File: src/rtl/song_recorder_pkg.sv
// Shared types and constants for the song recorder: note/duration widths,
// record RAM depth and the recorder state encoding.
package song_recorder_pkg;

    localparam int NOTE_W    = 4;
    localparam logic [NOTE_W-1:0] NOTE_REST = 4'd0;
    localparam int DUR_W     = 16;
    localparam int SONG_SIZE = 32;

    typedef enum logic [2:0] {
        IDLE    = 3'd0,
        ARMED   = 3'd1,
        MEASURE = 3'd2,
        COMMIT  = 3'd3,
        DONE    = 3'd4
    } rec_state_e;

endpackage

File: src/rtl/song_recorder_note_stabilizer.sv
// Keyboard note conditioning: 2-FF synchronizer followed by a filter that
// accepts a new value only after it has been held for STABLE_CYCLES cycles.
module note_stabilizer
    import song_recorder_pkg::*;
#(
    parameter int STABLE_CYCLES = 4
) (
    input  logic              clk,
    input  logic              reset,
    input  logic [NOTE_W-1:0] note_in,
    output logic [NOTE_W-1:0] note_out,
    output logic              accept_out
);

    localparam int CNT_W = $clog2(STABLE_CYCLES + 1);
    localparam logic [CNT_W-1:0] CNT_TARGET = CNT_W'(STABLE_CYCLES);

    logic [NOTE_W-1:0] sync1_q, sync2_q;
    logic [NOTE_W-1:0] cand_q, cand_d;
    logic [NOTE_W-1:0] acc_q, acc_d;
    logic [CNT_W-1:0]  cnt_q, cnt_d;
    logic [CNT_W-1:0]  run_s;
    logic              accept_q, accept_d;

    // Filter: count consecutive cycles of one candidate value differing from the accepted note.
    always_comb begin
        cand_d   = cand_q;
        cnt_d    = cnt_q;
        acc_d    = acc_q;
        accept_d = 1'b0;
        run_s    = CNT_W'(1);
        if (sync2_q == acc_q) begin
            cnt_d = '0;
        end else begin
            if ((sync2_q == cand_q) && (cnt_q != '0)) begin
                run_s = cnt_q + CNT_W'(1);
            end else begin
                run_s = CNT_W'(1);
            end
            cand_d = sync2_q;
            if (run_s >= CNT_TARGET) begin
                acc_d    = sync2_q;
                accept_d = 1'b1;
                cnt_d    = '0;
            end else begin
                cnt_d = run_s;
            end
        end
    end

    // Synchronizer and filter state registers.
    always_ff @(posedge clk or negedge reset) begin
        if (!reset) begin
            sync1_q  <= NOTE_REST;
            sync2_q  <= NOTE_REST;
            cand_q   <= NOTE_REST;
            acc_q    <= NOTE_REST;
            cnt_q    <= '0;
            accept_q <= 1'b0;
        end else begin
            sync1_q  <= note_in;
            sync2_q  <= sync1_q;
            cand_q   <= cand_d;
            acc_q    <= acc_d;
            cnt_q    <= cnt_d;
            accept_q <= accept_d;
        end
    end

    assign note_out   = acc_q;
    assign accept_out = accept_q;

endmodule

File: src/rtl/song_recorder.sv
// Live note recorder: captures (note, duration) segments into a record RAM
// with an asynchronous read port. Macro REC_QUANTIZE_EN enables duration quantization.
module song_recorder
    import song_recorder_pkg::*;
#(
    parameter int SIZE          = SONG_SIZE,
    parameter int ADDR_W        = 5,
    parameter int DUR_W         = song_recorder_pkg::DUR_W,
    parameter int TICK_DIV      = 1,
    parameter int STABLE_CYCLES = 4,
    parameter int QUANT         = 8
) (
    input  logic              clk,
    input  logic              reset,
    input  logic              record_en,
    input  logic [NOTE_W-1:0] note_in,
    input  logic [ADDR_W-1:0] read_addr,
    output logic [NOTE_W-1:0] read_note,
    output logic [DUR_W-1:0]  read_duration,
    output logic [ADDR_W:0]   length,
    output logic              recording,
    output logic              full,
    output logic              wr_pulse
);

`ifdef REC_QUANTIZE_EN
    localparam bit QUANT_EN = 1'b1;
`else
    localparam bit QUANT_EN = 1'b0;
`endif

    localparam int TICK_W = (TICK_DIV > 1) ? $clog2(TICK_DIV) : 1;
    localparam logic [TICK_W-1:0] TICK_LAST = TICK_W'(TICK_DIV - 1);
    localparam logic [DUR_W-1:0]  DUR_MAX   = {DUR_W{1'b1}};
    localparam logic [DUR_W:0]    Q_STEP    = (DUR_W+1)'(QUANT);
    localparam logic [DUR_W:0]    Q_HALF    = (DUR_W+1)'(QUANT / 2);
    localparam logic [DUR_W:0]    Q_MAX     = (DUR_W+1)'((((2 ** DUR_W) - 1) / QUANT) * QUANT);
    localparam logic [ADDR_W:0]   LAST_IDX  = (ADDR_W+1)'(SIZE - 1);

    // Stored duration: never zero; optionally rounded to the nearest QUANT step.
    function automatic logic [DUR_W-1:0] store_dur(input logic [DUR_W-1:0] raw);
        logic [DUR_W:0] rounded;
        if (QUANT_EN) begin
            rounded = ({1'b0, raw} + Q_HALF) & ~(Q_STEP - (DUR_W+1)'(1));
            if (rounded < Q_STEP) begin
                rounded = Q_STEP;
            end else if (rounded > Q_MAX) begin
                rounded = Q_MAX;
            end
            return rounded[DUR_W-1:0];
        end else begin
            return (raw == '0) ? DUR_W'(1) : raw;
        end
    endfunction

    rec_state_e        state_q, state_d;
    logic [ADDR_W:0]   length_q, length_d;
    logic              full_q, full_d;
    logic              recording_q, recording_d;
    logic              wr_pulse_q, wr_pulse_d;
    logic              rec_prev_q;
    logic              ending_q, ending_d;
    logic [NOTE_W-1:0] cur_note_q, cur_note_d;
    logic [NOTE_W-1:0] com_note_q, com_note_d;
    logic [DUR_W-1:0]  dur_q, dur_d;
    logic [DUR_W-1:0]  com_dur_q, com_dur_d;
    logic [TICK_W-1:0] tick_cnt_q, tick_cnt_d;
    logic [NOTE_W+DUR_W-1:0] mem_q [SIZE];

    logic [NOTE_W-1:0] acc_note_s;
    logic              accept_s;
    logic              rise_s;
    logic              tick_active_s;
    logic              tick_s;
    logic [DUR_W-1:0]  dur_inc_s;

    note_stabilizer #(
        .STABLE_CYCLES (STABLE_CYCLES)
    ) u_stab (
        .clk        (clk),
        .reset      (reset),
        .note_in    (note_in),
        .note_out   (acc_note_s),
        .accept_out (accept_s)
    );

    assign rise_s        = record_en & ~rec_prev_q;
    assign tick_active_s = (state_q == MEASURE) || (state_q == COMMIT);
    assign tick_s        = tick_active_s && (tick_cnt_q == TICK_LAST);
    assign dur_inc_s     = (tick_s && (dur_q != DUR_MAX)) ? dur_q + DUR_W'(1) : dur_q;

    // Tick divider runs only while a segment is being timed.
    always_comb begin
        tick_cnt_d = tick_cnt_q;
        if (!tick_active_s || tick_s) begin
            tick_cnt_d = '0;
        end else begin
            tick_cnt_d = tick_cnt_q + TICK_W'(1);
        end
    end

    // Recorder FSM next-state and datapath.
    always_comb begin
        state_d    = state_q;
        length_d   = length_q;
        full_d     = full_q;
        ending_d   = ending_q;
        cur_note_d = cur_note_q;
        com_note_d = com_note_q;
        dur_d      = dur_q;
        com_dur_d  = com_dur_q;
        case (state_q)
            IDLE, DONE: begin
                if (rise_s) begin
                    state_d  = ARMED;
                    length_d = '0;
                    full_d   = 1'b0;
                end else begin
                    state_d = state_q;
                end
            end
            ARMED: begin
                if (!record_en) begin
                    state_d = IDLE;
                end else if (accept_s && (acc_note_s != NOTE_REST)) begin
                    state_d    = MEASURE;
                    cur_note_d = acc_note_s;
                    dur_d      = '0;
                end else begin
                    state_d = ARMED;
                end
            end
            MEASURE: begin
                // A falling record_en takes priority over a simultaneous note change.
                if (!record_en) begin
                    if (cur_note_q != NOTE_REST) begin
                        state_d    = COMMIT;
                        com_note_d = cur_note_q;
                        com_dur_d  = store_dur(dur_inc_s);
                        ending_d   = 1'b1;
                    end else begin
                        state_d = DONE;
                    end
                end else if (accept_s) begin
                    state_d    = COMMIT;
                    com_note_d = cur_note_q;
                    com_dur_d  = store_dur(dur_inc_s);
                    ending_d   = 1'b0;
                    cur_note_d = acc_note_s;
                    dur_d      = '0;
                end else begin
                    dur_d = dur_inc_s;
                end
            end
            COMMIT: begin
                dur_d    = dur_inc_s;
                length_d = length_q + (ADDR_W+1)'(1);
                if (length_q == LAST_IDX) begin
                    state_d = DONE;
                    full_d  = 1'b1;
                end else if (ending_q) begin
                    state_d = DONE;
                end else begin
                    state_d = MEASURE;
                end
            end
            default: begin
                state_d = IDLE;
            end
        endcase
        recording_d = (state_d == ARMED) || (state_d == MEASURE);
        wr_pulse_d  = (state_d == COMMIT);
    end

    // Control and datapath registers.
    always_ff @(posedge clk or negedge reset) begin
        if (!reset) begin
            state_q     <= IDLE;
            length_q    <= '0;
            full_q      <= 1'b0;
            recording_q <= 1'b0;
            wr_pulse_q  <= 1'b0;
            rec_prev_q  <= 1'b0;
            ending_q    <= 1'b0;
            cur_note_q  <= NOTE_REST;
            com_note_q  <= NOTE_REST;
            dur_q       <= '0;
            com_dur_q   <= '0;
            tick_cnt_q  <= '0;
        end else begin
            state_q     <= state_d;
            length_q    <= length_d;
            full_q      <= full_d;
            recording_q <= recording_d;
            wr_pulse_q  <= wr_pulse_d;
            rec_prev_q  <= record_en;
            ending_q    <= ending_d;
            cur_note_q  <= cur_note_d;
            com_note_q  <= com_note_d;
            dur_q       <= dur_d;
            com_dur_q   <= com_dur_d;
            tick_cnt_q  <= tick_cnt_d;
        end
    end

    // Record RAM write; contents deliberately survive reset.
    always_ff @(posedge clk) begin
        if (state_q == COMMIT) begin
            mem_q[length_q[ADDR_W-1:0]] <= {com_note_q, com_dur_q};
        end
    end

    assign {read_note, read_duration} = mem_q[read_addr];
    assign length    = length_q;
    assign full      = full_q;
    assign recording = recording_q;
    assign wr_pulse  = wr_pulse_q;

endmodule
File: config.mk
export PLATFORM = asap7
export DESIGN_NAME = song_recorder
export DESIGN_NICKNAME = d
export VERILOG_FILES = /design/src/rtl/song_recorder_pkg.sv /design/src/rtl/song_recorder_note_stabilizer.sv /design/src/rtl/song_recorder.sv
export SDC_FILE = /design/constraint.sdc
export NUM_CORES = 1
export LEC_CHECK = 0
export BUFFER_PORTS_ARGS = -buffer_cell BUFx2_ASAP7_75t_R
export CAP_MARGIN = 20
export CELL_PAD_IN_SITES_DETAIL_PLACEMENT = 1
export CELL_PAD_IN_SITES_GLOBAL_PLACEMENT = 1
export CORE_MARGIN = 2
export CORE_UTILIZATION = 40
export CORNER = TC
export CTS_BUF_LIST = BUFx8_ASAP7_75t_R
export CTS_CLUSTER_SIZE = 25
export DETAILED_ROUTE_END_ITERATION = 8
export GPL_TIMING_DRIVEN = 0
export HOLD_SLACK_MARGIN = 12.0
export PLACE_DENSITY_LB_ADDON = 0.05
export RECOVER_POWER = 100
export SLEW_MARGIN = 15
export SYNTH_ARGS = -nofsm -noshare
export SYNTH_HDL_FRONTEND = slang
export SYNTH_SLANG_ARGS = --single-unit
File: constraint.sdc
# times in ps, capacitances in fF
create_clock -name clk -period 947 [get_ports clk]
set_input_delay 189.4 -clock clk [delete_from_list [all_inputs] [get_ports clk]]
set_output_delay 189.4 -clock clk [all_outputs]
set_load 1 [all_outputs]
==> results of run 1 <==
[critical path, stage by stage]
cell	delay, ps
BUFx2	19
INVx1	13
NOR2x1	54
BUFx2	61
AO33x2	52
OA21x2	31
OR4x1	48
BUFx2	26
[cells by family (layout without fill, tap and decap cells)]
family / after synthesis / in the layout / synth area share
compound gates: 1058 / 1058 / 0.240
xor+xnor: 18 / 18 / 0.00597
flops: 713 / 713 / 0.434
simple gates: 1396 / 1396 / 0.252
buf+inv: 469 / 671 / 0.0673
other cells: 1 / 73 / 0.0000886
[worst max-delay path by stage]
stage / from / end / slack, ps / depth (start not counted)
CTS: read_addr[0] / read_duration[13] / 252 / 8
global route: read_addr[0] / read_duration[11] / 244 / 8
finish: read_addr[0] / read_note[0] / 248 / 8
floorplan: read_addr[1] / read_duration[10] / 372 / 8
detailed placement: read_addr[0] / read_duration[13] / 252 / 8
global placement: read_addr[0] / read_duration[13] / 255 / 8
[Yosys cell counts, types with 9 or more instances]
library cell,number,area [um^2]
AND2x2,176,15.4
AND3x1,282,24.7
AND4x1,11,1.12
AO21x1,125,10.9
AO32x1,28,3.27
AO33x2,115,16.8
AOI21x1,431,50.3
BUFx2,250,18.2
BUFx3,85,7.44
BUFx4f,14,1.63
DFFASRHQNx1,73,27.7
DFFHQNx1,640,187
INVx1,107,4.68
NAND2x1,713,62.4
NAND2x2,12,1.75
NOR2x1,74,6.47
OA211x2,21,2.45
OA21x2,318,32.5
OAI21x1,12,1.40
OR2x2,19,1.66
OR3x1,56,4.90
OR4x1,35,3.57
XNOR2x2,9,1.44
[final cells by class]
cell class	count	share of cell area
plain buffers	354	0.0508
multi-input cells	2472	0.463
well taps	323	0.0178
tie cells	73	0.00604
clock inverters	49	0.00460
clock buffers	113	0.0374
flip-flops and latches	713	0.405
inverters	115	0.00968
repair buffers	40	0.00551
[metrics by stage]
step                      hold WS [ps]  total power, W
final                             44.2         0.00179
after global routing              47.5         0.00183
after CTS                         44.6         0.00179
after detailed placement          47.9         0.00106
after global placement            48.2         0.00106
after floorplan                   46.6         0.00102
[metal layers]
metal	wire length, um	GRT usage	part of all wire
M2	6660	0.295	0.40
M4	1380	0.0314	0.083
M6	2	0	0.00012
M7	0	0	0
M3	8210	0.265	0.49
M5	343	0.0213	0.021
[sequential cells by signal, summed over array words and instances (netlist names)]
name               cells
mem_q                640
com_dur_q             16
dur_q                 16
length                 6
com_note_q             4
cur_note_q             4
u_stab.cand_q          4
u_stab.note_out        4
u_stab.sync1_q         4
u_stab.sync2_q         4
state_q                3
u_stab.cnt_q           2
ending_q               1
full                   1
rec_prev_q             1
recording              1
u_stab.accept_out      1
wr_pulse               1
[layout by cell type (no fill, tap or decap), drive strengths merged, types with 19 or more instances in the layout]
cell,n
INV,164
AOI21,431
DFFHQN,640
AO21,127
OA211,21
NAND2,725
DFFASRHQN,73
OR3,56
TIEHI,73
OR2,19
AO33,115
BUF,507
AND3,283
OR4,35
AND2,177
NOR2,76
OA21,318
AO32,28
[power groups by stage]
stage	Sequential, W	Clock [W]	Combinational (W)
4_1_cts	0.000892	0.000757	0.000144
6_report	0.000891	0.000753	0.000145
3_5_place_dp	0.000917	0	0.000143
3_3_place_gp	0.000917	0	0.000142
5_1_grt	0.000891	0.000790	0.000149
2_1_floorplan	0.000915	0	0.000102
==> summary.md, run 1 <==
| Metric | Value |
|---|---|
| Tightest Pin Transition | approximately 180 ps |
| Hold-critical path endpoint | u_stab.sync2_q[1] |
| I/O pin count | 41 |
| Clk pin slew, worst setup/hold paths | roughly 14 ps |
| Placer Congestion | 0.612 |
| Top FF cell, synth | DFFHQNx1 |
| Cell count after synthesis | 3655 |
| Yosys cell types | 42 |
| Worst hold path startpoint | u_stab.sync1_q[1] |
| #FFs+latches synth | approximately 710 |
| Detailed-router iteration count before antenna repair | 4 |
| Worst setup EP type | output pin |
| Flop pwr share | 0.498 |
| Layout Nets | 3872 |
| Core box area | approximately 0.0012 mm^2 |
| Die W | between 30 and 40 um |
| Lkg Pwr | 518 nW |
| IO Port Bufs | 39 |
| FF/Latch Area | approximately 210 um^2 |
| Sink Count | 713 |
| MaxCap Viol Count | 0 |
| Routed via count | 37.0k |
| All-Layer GR Usage | 0.127 |
| Post-layout instance area | 529 um^2 |
| Worst Hold Class | flip-flop to flip-flop |
| Clk Tree Root Cell | BUFx8 |
| Inst Count DP | 4090 |
| Worst Skew | between 6 and 7 ps |
| DP Worst Slack | 252 ps |
| Site Rows | approximately 130 |
| Total CTS buffers | 91 |
| Pwr dens | roughly 3400 mW/mm^2 |
| Hold path depth | 1 |
| Routed WL | around 17 mm |
| Drt wl/cell | 3.90 um |
| Largest net degree at the start of global routing | 38 |
| Avg Inst Size Synth | 0.135 um^2 |
| RSZ-0062 raised after global routing | false |
| Final core occ | 0.433 |
| Setup bufs post-CTS | 0 |
| Sw Pwr | 0.000441 W |
| CTS tree | done |
| YS warnings | 1 |
| DRC marker count from the first detailed-route iteration | approximately 790 |
| Setup crit start kind | input port |
| Max_slew headroom | 0.447 |
| Vias per std cell | 8.69 |
| Fmax | 1.43 GHz |
| Critical path type | input port to output pin |
| Fin crit share | 0.738 |
| Final-report hold violation count | 0 |
| IR Drop Worst-Case VDD | 1.12 mV |
| Sequential share of the synthesized area | 0.434 |
| Share of cells above drive strength 1 | 0.303 |
| Multi-input gate area | ~240 um^2 |
| Detailed Place HPWL | 12.4 mm |
| DIE AREA | 0.00153 mm^2 |
| Register-to-Register Path Depth | 7 |
| Switching part of the total | 0.247 |
| Die H | 39.1 um |
| Post-CTS Hold Fix Bufs | 0 |
| Crit path arrival time | 510 ps |
| Finished Layout Cells | 4252 |
| R2R Path End | mem_q[18][14] |
| Diodes inserted | 0 |
| Req. time, crit path | 758 ps |
| FILL cells | 7431 |
| Critical R2R Launch | state_q[1] |
| Final worst slack | roughly 250 ps |
| R2r setup slk | around 550 ps |
| FFs w/ async S/R, synth | 0.102 |
| First-pass GRT wire length | 22.9 mm |
| Worst Path Max Fanout | 10 |
| Latest clock arrival within the worst-skew pair | 99 ps |
| Status | finished clean |
| CTS max path bufs | 3 |
| Max-slew violations | 0 |
| Finish-stage setup viols | 0 |
| Syn-to-layout area delta | 7.18% |
| Comb pwr share | 0.081 |
| Setup TNS | 0 ps |
| Power Internal | approximately 0.0013 W |
| GR Overflow Total | 0 |
| Number of global-route vias before repair | 32.9k |
| Mapped cell area | 494 um^2 |
| Cts repair resizes | 0 |
| Clock Power Share | 0.421 |
| DRC viols | 0 |
| Initial Util | 0.404 |
| Minimum clock period | 699 ps |
| DP Area | 509 um^2 |
| Post-route antenna net violation count | 0 |
| Htree depth | 3 |
(Power assumes the default switching activity.)
==> run 2, diff against run 1 <==
clock period = 655 ps   (was 947 ps; I/O delays follow)
==> summary.md, run 2 (synthesis gave the netlist of run 1 again) <==
| Metric | Value |
|---|---|
| Status | finished clean |
| Fin crit share | 0.889 |
| Commonest non-fill, non-tap cell in the layout | NAND2x1 |
| FILL cells | 7430 (-0.013%) |
| Finish-stage setup viols | 0 (unchanged) |
| MaxCap Viol Count | 0 (unchanged) |
| Clk Tree Root Cell | BUFx8 |
| Layout Nets | 3872 (unchanged) |
| Die H | 39.1 um (unchanged) |
| Core box area | 0.00122 mm^2 (unchanged) |
| Final-report hold violation count | 0 (unchanged) |
| Inst Count DP | 4090 (unchanged) |
| DIE AREA | 0.00153 mm^2 (unchanged) |
| Req. time, crit path | 524 ps (-234 ps) |
| Lkg Pwr | 518 nW (about the same) |
| Minimum clock period | 582 ps |
| Critical path type | input port to output pin |
| Largest net degree at the start of global routing | 38 (unchanged) |
| Diodes inserted | 0 (unchanged) |
| Initial Util | 0.404 (unchanged) |
| Switching part of the total | 0.247 (about the same) |
| Drt wl/cell | 3.90 um (about the same) |
| Power Internal | 0.00195 W (+45%) |
| CTS tree | done |
| Most frequent cells in the layout | NAND2x1, DFFHQNx1, AOI21x1, BUFx2, OA21x2 |
| Cts repair resizes | 0 (unchanged) |
| Placer Congestion | 0.612 (unchanged) |
| Site Rows | 129 (unchanged) |
| Worst Path Max Fanout | 10 (unchanged) |
| IO Port Bufs | 39 (unchanged) |
| Htree depth | 3 (unchanged) |
| Min Hold Slack | 32.4 ps (-11.8 ps) |
| Fmax | 1.72 GHz |
| Pwr dens | 4890 mW/mm^2 (+45%) |
| Number of global-route vias before repair | 32.9k (unchanged) |
| Detailed-router iteration count before antenna repair | 4 (unchanged) |
| Share of cells above drive strength 1 | 0.303 (unchanged) |
| Syn-to-layout area delta | 7.18% (about the same) |
| Worst Hold Class | input port to flip-flop |
| Routed via count | 37.0k (+0.011%) |
| Latest clock arrival within the worst-skew pair | 99 ps (about the same) |
| Comb pwr share | 0.081 (about the same) |
| First-pass GRT wire length | 22.9 mm (unchanged) |
| All-Layer GR Usage | 0.127 (unchanged) |
| Clk pin slew, worst setup/hold paths | 15 ps (about the same) |
| Setup bufs post-CTS | 0 (unchanged) |
| CTS max path bufs | 3 (unchanged) |
| I/O pin count | 41 (unchanged) |
| IR Drop Worst-Case VDD | 1.62 mV (+45%) |
| Setup TNS | 0 ps (unchanged) |
| DRC viols | 0 (unchanged) |
| RSZ-0062 raised after global routing | false |
| Tightest Pin Transition | 177 ps (+0.217 ps) |
| Crit path arrival time | 451 ps (-58 ps) |
| Max_slew headroom | 0.446 (-0.000677) |
| Sink Count | 713 (unchanged) |
| Post-route antenna net violation count | 0 (unchanged) |
| DRC marker count from the first detailed-route iteration | 793 (unchanged) |
| Worst Skew | 6.93 ps (-0.0197 ps) |
| Total CTS buffers | 91 (unchanged) |
| Detailed Place HPWL | 12.4 mm (unchanged) |
| Final core occ | 0.433 (about the same) |
| Die W | 39.1 um (unchanged) |
| Max reg flops | 640 (unchanged) |
| Post-CTS Hold Fix Bufs | 0 (unchanged) |
| Worst setup EP type | output pin |
| Max-slew violations | 0 (unchanged) |
| Sw Pwr | 0.000638 W (+45%) |
| Clock Power Share | 0.421 (about the same) |
| Finished Layout Cells | 4252 (unchanged) |
| Routed WL | 16.6 mm (about the same) |
| Setup crit start kind | input port |
| Vias per std cell | 8.69 (about the same) |
| GR Overflow Total | 0 (unchanged) |
| Flop pwr share | 0.498 (about the same) |
==> run 2: cell count changes in the layout (fill, tap and decap cells not counted) <==
| cell | delta |
|---|---|
| BUFx3 | -1 |
| BUFx2 | +1 |
==> run 2: area by class of cell <==
type | count | area, um^2 | share of cell area
Tap cell | 323 | 9.42 | 0.0178
Clock inverter | 49 | 2.43 | 0.00460
Clock buffer | 113 | 19.8 | 0.0374
Inverter | 115 | 5.12 | 0.00968
Sequential cell | 713 | 214 | 0.405
Buffer | 354 | 26.8 | 0.0507
Multi-Input combinational cell | 2472 | 245 | 0.463
Tie cell | 73 | 3.19 | 0.00604
Timing Repair Buffer | 40 | 2.92 | 0.00551
==> run 2: worst max-delay path, cell delays in order <==
cell	delay, ps
BUFx2	19
INVx1	13
NOR2x1	54
BUFx2	61
AO33x2	52
OA21x2	31
OR4x1	48
BUFx2	26
==> run 2: power groups by stage <==
stage | sequential, W | combinational [W] | clock (W)
global placement | 0.00133 | 0.000206 | 0
floorplan | 0.00132 | 0.000147 | 0
CTS | 0.00129 | 0.000207 | 0.00109
detailed placement | 0.00133 | 0.000207 | 0
finish | 0.00129 | 0.000209 | 0.00109
global route | 0.00129 | 0.000215 | 0.00114
==> run 2: path summary, 6_finish.rpt <==
path / from / end / slack, ps / cells past startpoint
worst max-delay path: read_addr[0] / read_note[0] / 73 / 8
worst min-delay path: note_in[1] / u_stab.sync1_q[1] / 32 / 1
worst max register to register: state_q[1] / mem_q[18][14] / 262 / 7
worst min register to register: u_stab.sync1_q[1] / u_stab.sync2_q[1] / 44 / 1
max in group asynchronous: reset / com_dur_q[6] / 440 / 2
min in group asynchronous: reset / u_stab.cand_q[0] / 58 / 1
==> run 2: through the flow <==
stage | total power, W | area [um^2] | setup slack (ps)
after global placement | 0.00153 | 509 | 79.4
final | 0.00259 | 529 | 72.7
after detailed placement | 0.00153 | 509 | 77.2
after floorplan | 0.00147 | 497 | 197
after CTS | 0.00259 | 531 | 76.4
after global routing | 0.00265 | 529 | 68.5
==> run 2: routing by layer <==
metal  global-route usage  routed length, um  share of wire  vias up
M7                      0                  0              0        -
M3                  0.265               8210           0.49     2103
M4                 0.0314               1380          0.083      260
M2                  0.295               6660           0.40    21700
M1                      -                  -              -    12800
M6                      0                  2        0.00012        0
M5                 0.0213                343          0.021        2
==> run 3, diff against run 2 <==
BUFFER_PORTS_ARGS = -buffer_cell BUFx3_ASAP7_75t_R   (was -buffer_cell BUFx2_ASAP7_75t_R)
RECOVER_POWER = 25   (was 100)
==> summary.md, run 3 (synthesis gave the netlist of run 1 again) <==
| Metric | Value |
|---|---|
| Finished Layout Cells | 4253 (+0.024%) |
| Worst setup EP type | output pin |
| Drt wl/cell | 3.93 um (+0.63%) |
| Sink Count | 713 (unchanged) |
| Power Internal | 0.00197 W (+1.1%) |
| Worst hold path startpoint | note_in[1] |
| Finish-stage setup viols | 0 (unchanged) |
| Cell with the largest stage delay on the worst path | BUFx2 |
| Final-report hold violation count | 0 (unchanged) |
| Status | complete, but fails checks |
| Latest clock arrival within the worst-skew pair | 98 ps (about the same) |
| Site Rows | 129 (unchanged) |
| Fin crit share | 0.876 (-0.0131) |
| CP top delay family | buffers and inverters |
| GR Overflow Total | 0 (unchanged) |
| Diodes inserted | 0 (unchanged) |
| Syn-to-layout area delta | 7.70% |
| Detailed Place HPWL | 12.4 mm (+0.56%) |
| I/O pin count | 41 (unchanged) |
| Critical R2R Launch | state_q[1] |
| Hold path depth | 1 (unchanged) |
| Post-route antenna net violation count | 0 (unchanged) |
| All-Layer GR Usage | 0.127 (+0.000177) |
| Die W | 39.1 um (unchanged) |
| Min Hold Slack | 34.9 ps (+2.47 ps) |
| Register-to-Register Path Depth | 7 (unchanged) |
| Max reg flops | 640 (unchanged) |
| Fmax | 1.74 GHz (+1.5%) |
| Clock Power Share | 0.426 (+0.005) |
| Req. time, crit path | 524 ps (about the same) |
| First-pass GRT wire length | 23.0 mm (+0.19%) |
| Failing checks | slew limit |
| Detailed-router iteration count before antenna repair | 4 (unchanged) |
| Minimum clock period | 574 ps (-8.58 ps) |
| Worst Hold Class | input port to flip-flop |
| Total CTS buffers | 90 (-1.1%) |
| Layout Nets | 3870 (-0.052%) |
| MaxCap Viol Count | 0 (unchanged) |
| Setup TNS | 0 ps (unchanged) |
| Die H | 39.1 um (unchanged) |
| Largest net degree at the start of global routing | 74 (+95%) |
| CTS tree | done |
| Max-slew violations | 74 (+74) |
| Overall power | 0.00261 W (+0.91%) |
| Worst Skew | 7.86 ps (+0.934 ps) |
| Post-CTS Hold Fix Bufs | 0 (unchanged) |
| Clk Tree Root Cell | BUFx8 |
| Inst Count DP | 4089 (-0.024%) |
| CP bufs+invs | 4 (unchanged) |
| DIE AREA | 0.00153 mm^2 (unchanged) |
| Cts repair resizes | 0 (unchanged) |
| Placer Congestion | 0.613 (+0.16%) |
| Lkg Pwr | 524 nW (+1.1%) |
| Sw Pwr | 0.000641 W (+0.35%) |
| Cell chain of the critical path | BUFx3 -> INVx1 -> NOR2x1 -> BUFx2 -> AO33x2 -> OA21x2 -> OR4x1 -> BUFx3 |
| Flop pwr share | 0.494 (-0.004) |
| Largest stage delay, worst path | 60 ps (about the same) |
| Share of cells above drive strength 1 | 0.310 (+0.00679) |
| Core box area | 0.00122 mm^2 (unchanged) |
| Clk pin slew, worst setup/hold paths | 15 ps (about the same) |
| Commonest non-fill, non-tap cell in the layout | NAND2x1 |
| Routed WL | 16.7 mm (+0.66%) |
| R2r setup slk | 274 ps (+12 ps) |
| Worst Path Max Fanout | 10 (unchanged) |
| Vias per std cell | 8.64 (-0.66%) |
| Initial Util | 0.404 (unchanged) |
| Setup crit start kind | input port |
| Comb pwr share | 0.081 (about the same) |
| Routed via count | 36.7k (-0.63%) |
| Hold-critical path endpoint | u_stab.sync1_q[1] |
| Tightest Pin Transition | 348 ps (+171 ps) |
| DRC marker count from the first detailed-route iteration | 845 (+6.6%) |
| IR Drop Worst-Case VDD | 1.68 mV (+3.7%) |
| IO Port Bufs | 39 (unchanged) |
| Number of global-route vias before repair | 33.1k (+0.43%) |
| Crit path arrival time | 443 ps (-9 ps) |
| Max_slew headroom | -0.0882 (-0.535) |
| Crit-path most repeated cell | BUFx3 |
| CTS max path bufs | 3 (unchanged) |
| R2R Path End | mem_q[16][15] |
| Setup bufs post-CTS | 0 (unchanged) |
| Pwr dens | 4910 mW/mm^2 (+0.42%) |
| Critical path type | input port to output pin |
| Most frequent cells in the layout | NAND2x1, DFFHQNx1, AOI21x1, OA21x2, AND3x1 |
| Htree depth | 3 (unchanged) |
| Switching part of the total | 0.245 (-0.00137) |
| DRC viols | 0 (unchanged) |
| RSZ-0062 raised after global routing | false |
-- run 3: cell count changes in the layout (fill, tap and decap cells not counted), moves of 6 or more --
cell and delta:
BUFx3 +55, INVx1 -12, INVx2 +13, BUFx2 -63, NAND2x1 -12, BUFx4f +6, NAND2x2 +12
-- run 3: per-layer routing --
metal / track usage / routed length, um / vias up
M1: - / - / 12800
M2: 0.291 / 6660 / 21500
M3: 0.266 / 8220 / 2060
M4: 0.0332 / 1400 / 276
M5: 0.0245 / 422 / 0
M6: 0 / 0 / 0
M7: 0 / 0 / -
-- run 3: per-stage QoR --
step,setup WS (ps),instance area [um^2],util
after floorplan,197,497,-
after detailed placement,78.7,509,0.417
after CTS,78.4,532,0.436
after global placement,80.5,509,0.417
after global routing,69.5,532,0.435
final,81.3,532,0.435
-- run 3: area by class of cell --
type | count | area [um^2]
Fill cell | 7422 | 689
Multi-Input combinational cell | 2472 | 246
Sequential cell | 713 | 214
Buffer | 354 | 27.5
Clock buffer | 117 | 20.5
Tap cell | 323 | 9.42
Inverter | 115 | 5.16
Timing Repair Buffer | 39 | 3.32
Tie cell | 73 | 3.19
Clock inverter | 47 | 2.41
-- run 3: worst max path at each step --
stage / from / end / slack (ps) / cells after the start
floorplan: read_addr[1] / read_duration[10] / 197 / 8
global placement: read_addr[0] / read_duration[13] / 81 / 8
detailed placement: read_addr[0] / read_duration[13] / 79 / 8
CTS: read_addr[0] / read_duration[13] / 78 / 8
global route: read_addr[0] / read_duration[13] / 70 / 8
finish: read_addr[0] / read_duration[14] / 81 / 8
-- run 3: power by group through the flow --
stage               combinational (W)  sequential (W)  clock (W)
detailed placement           0.000209         0.00133          0
global placement             0.000208         0.00133          0
CTS                          0.000210         0.00129    0.00112
floorplan                    0.000147         0.00132          0
finish                       0.000211         0.00129    0.00111
global route                 0.000217         0.00129    0.00116
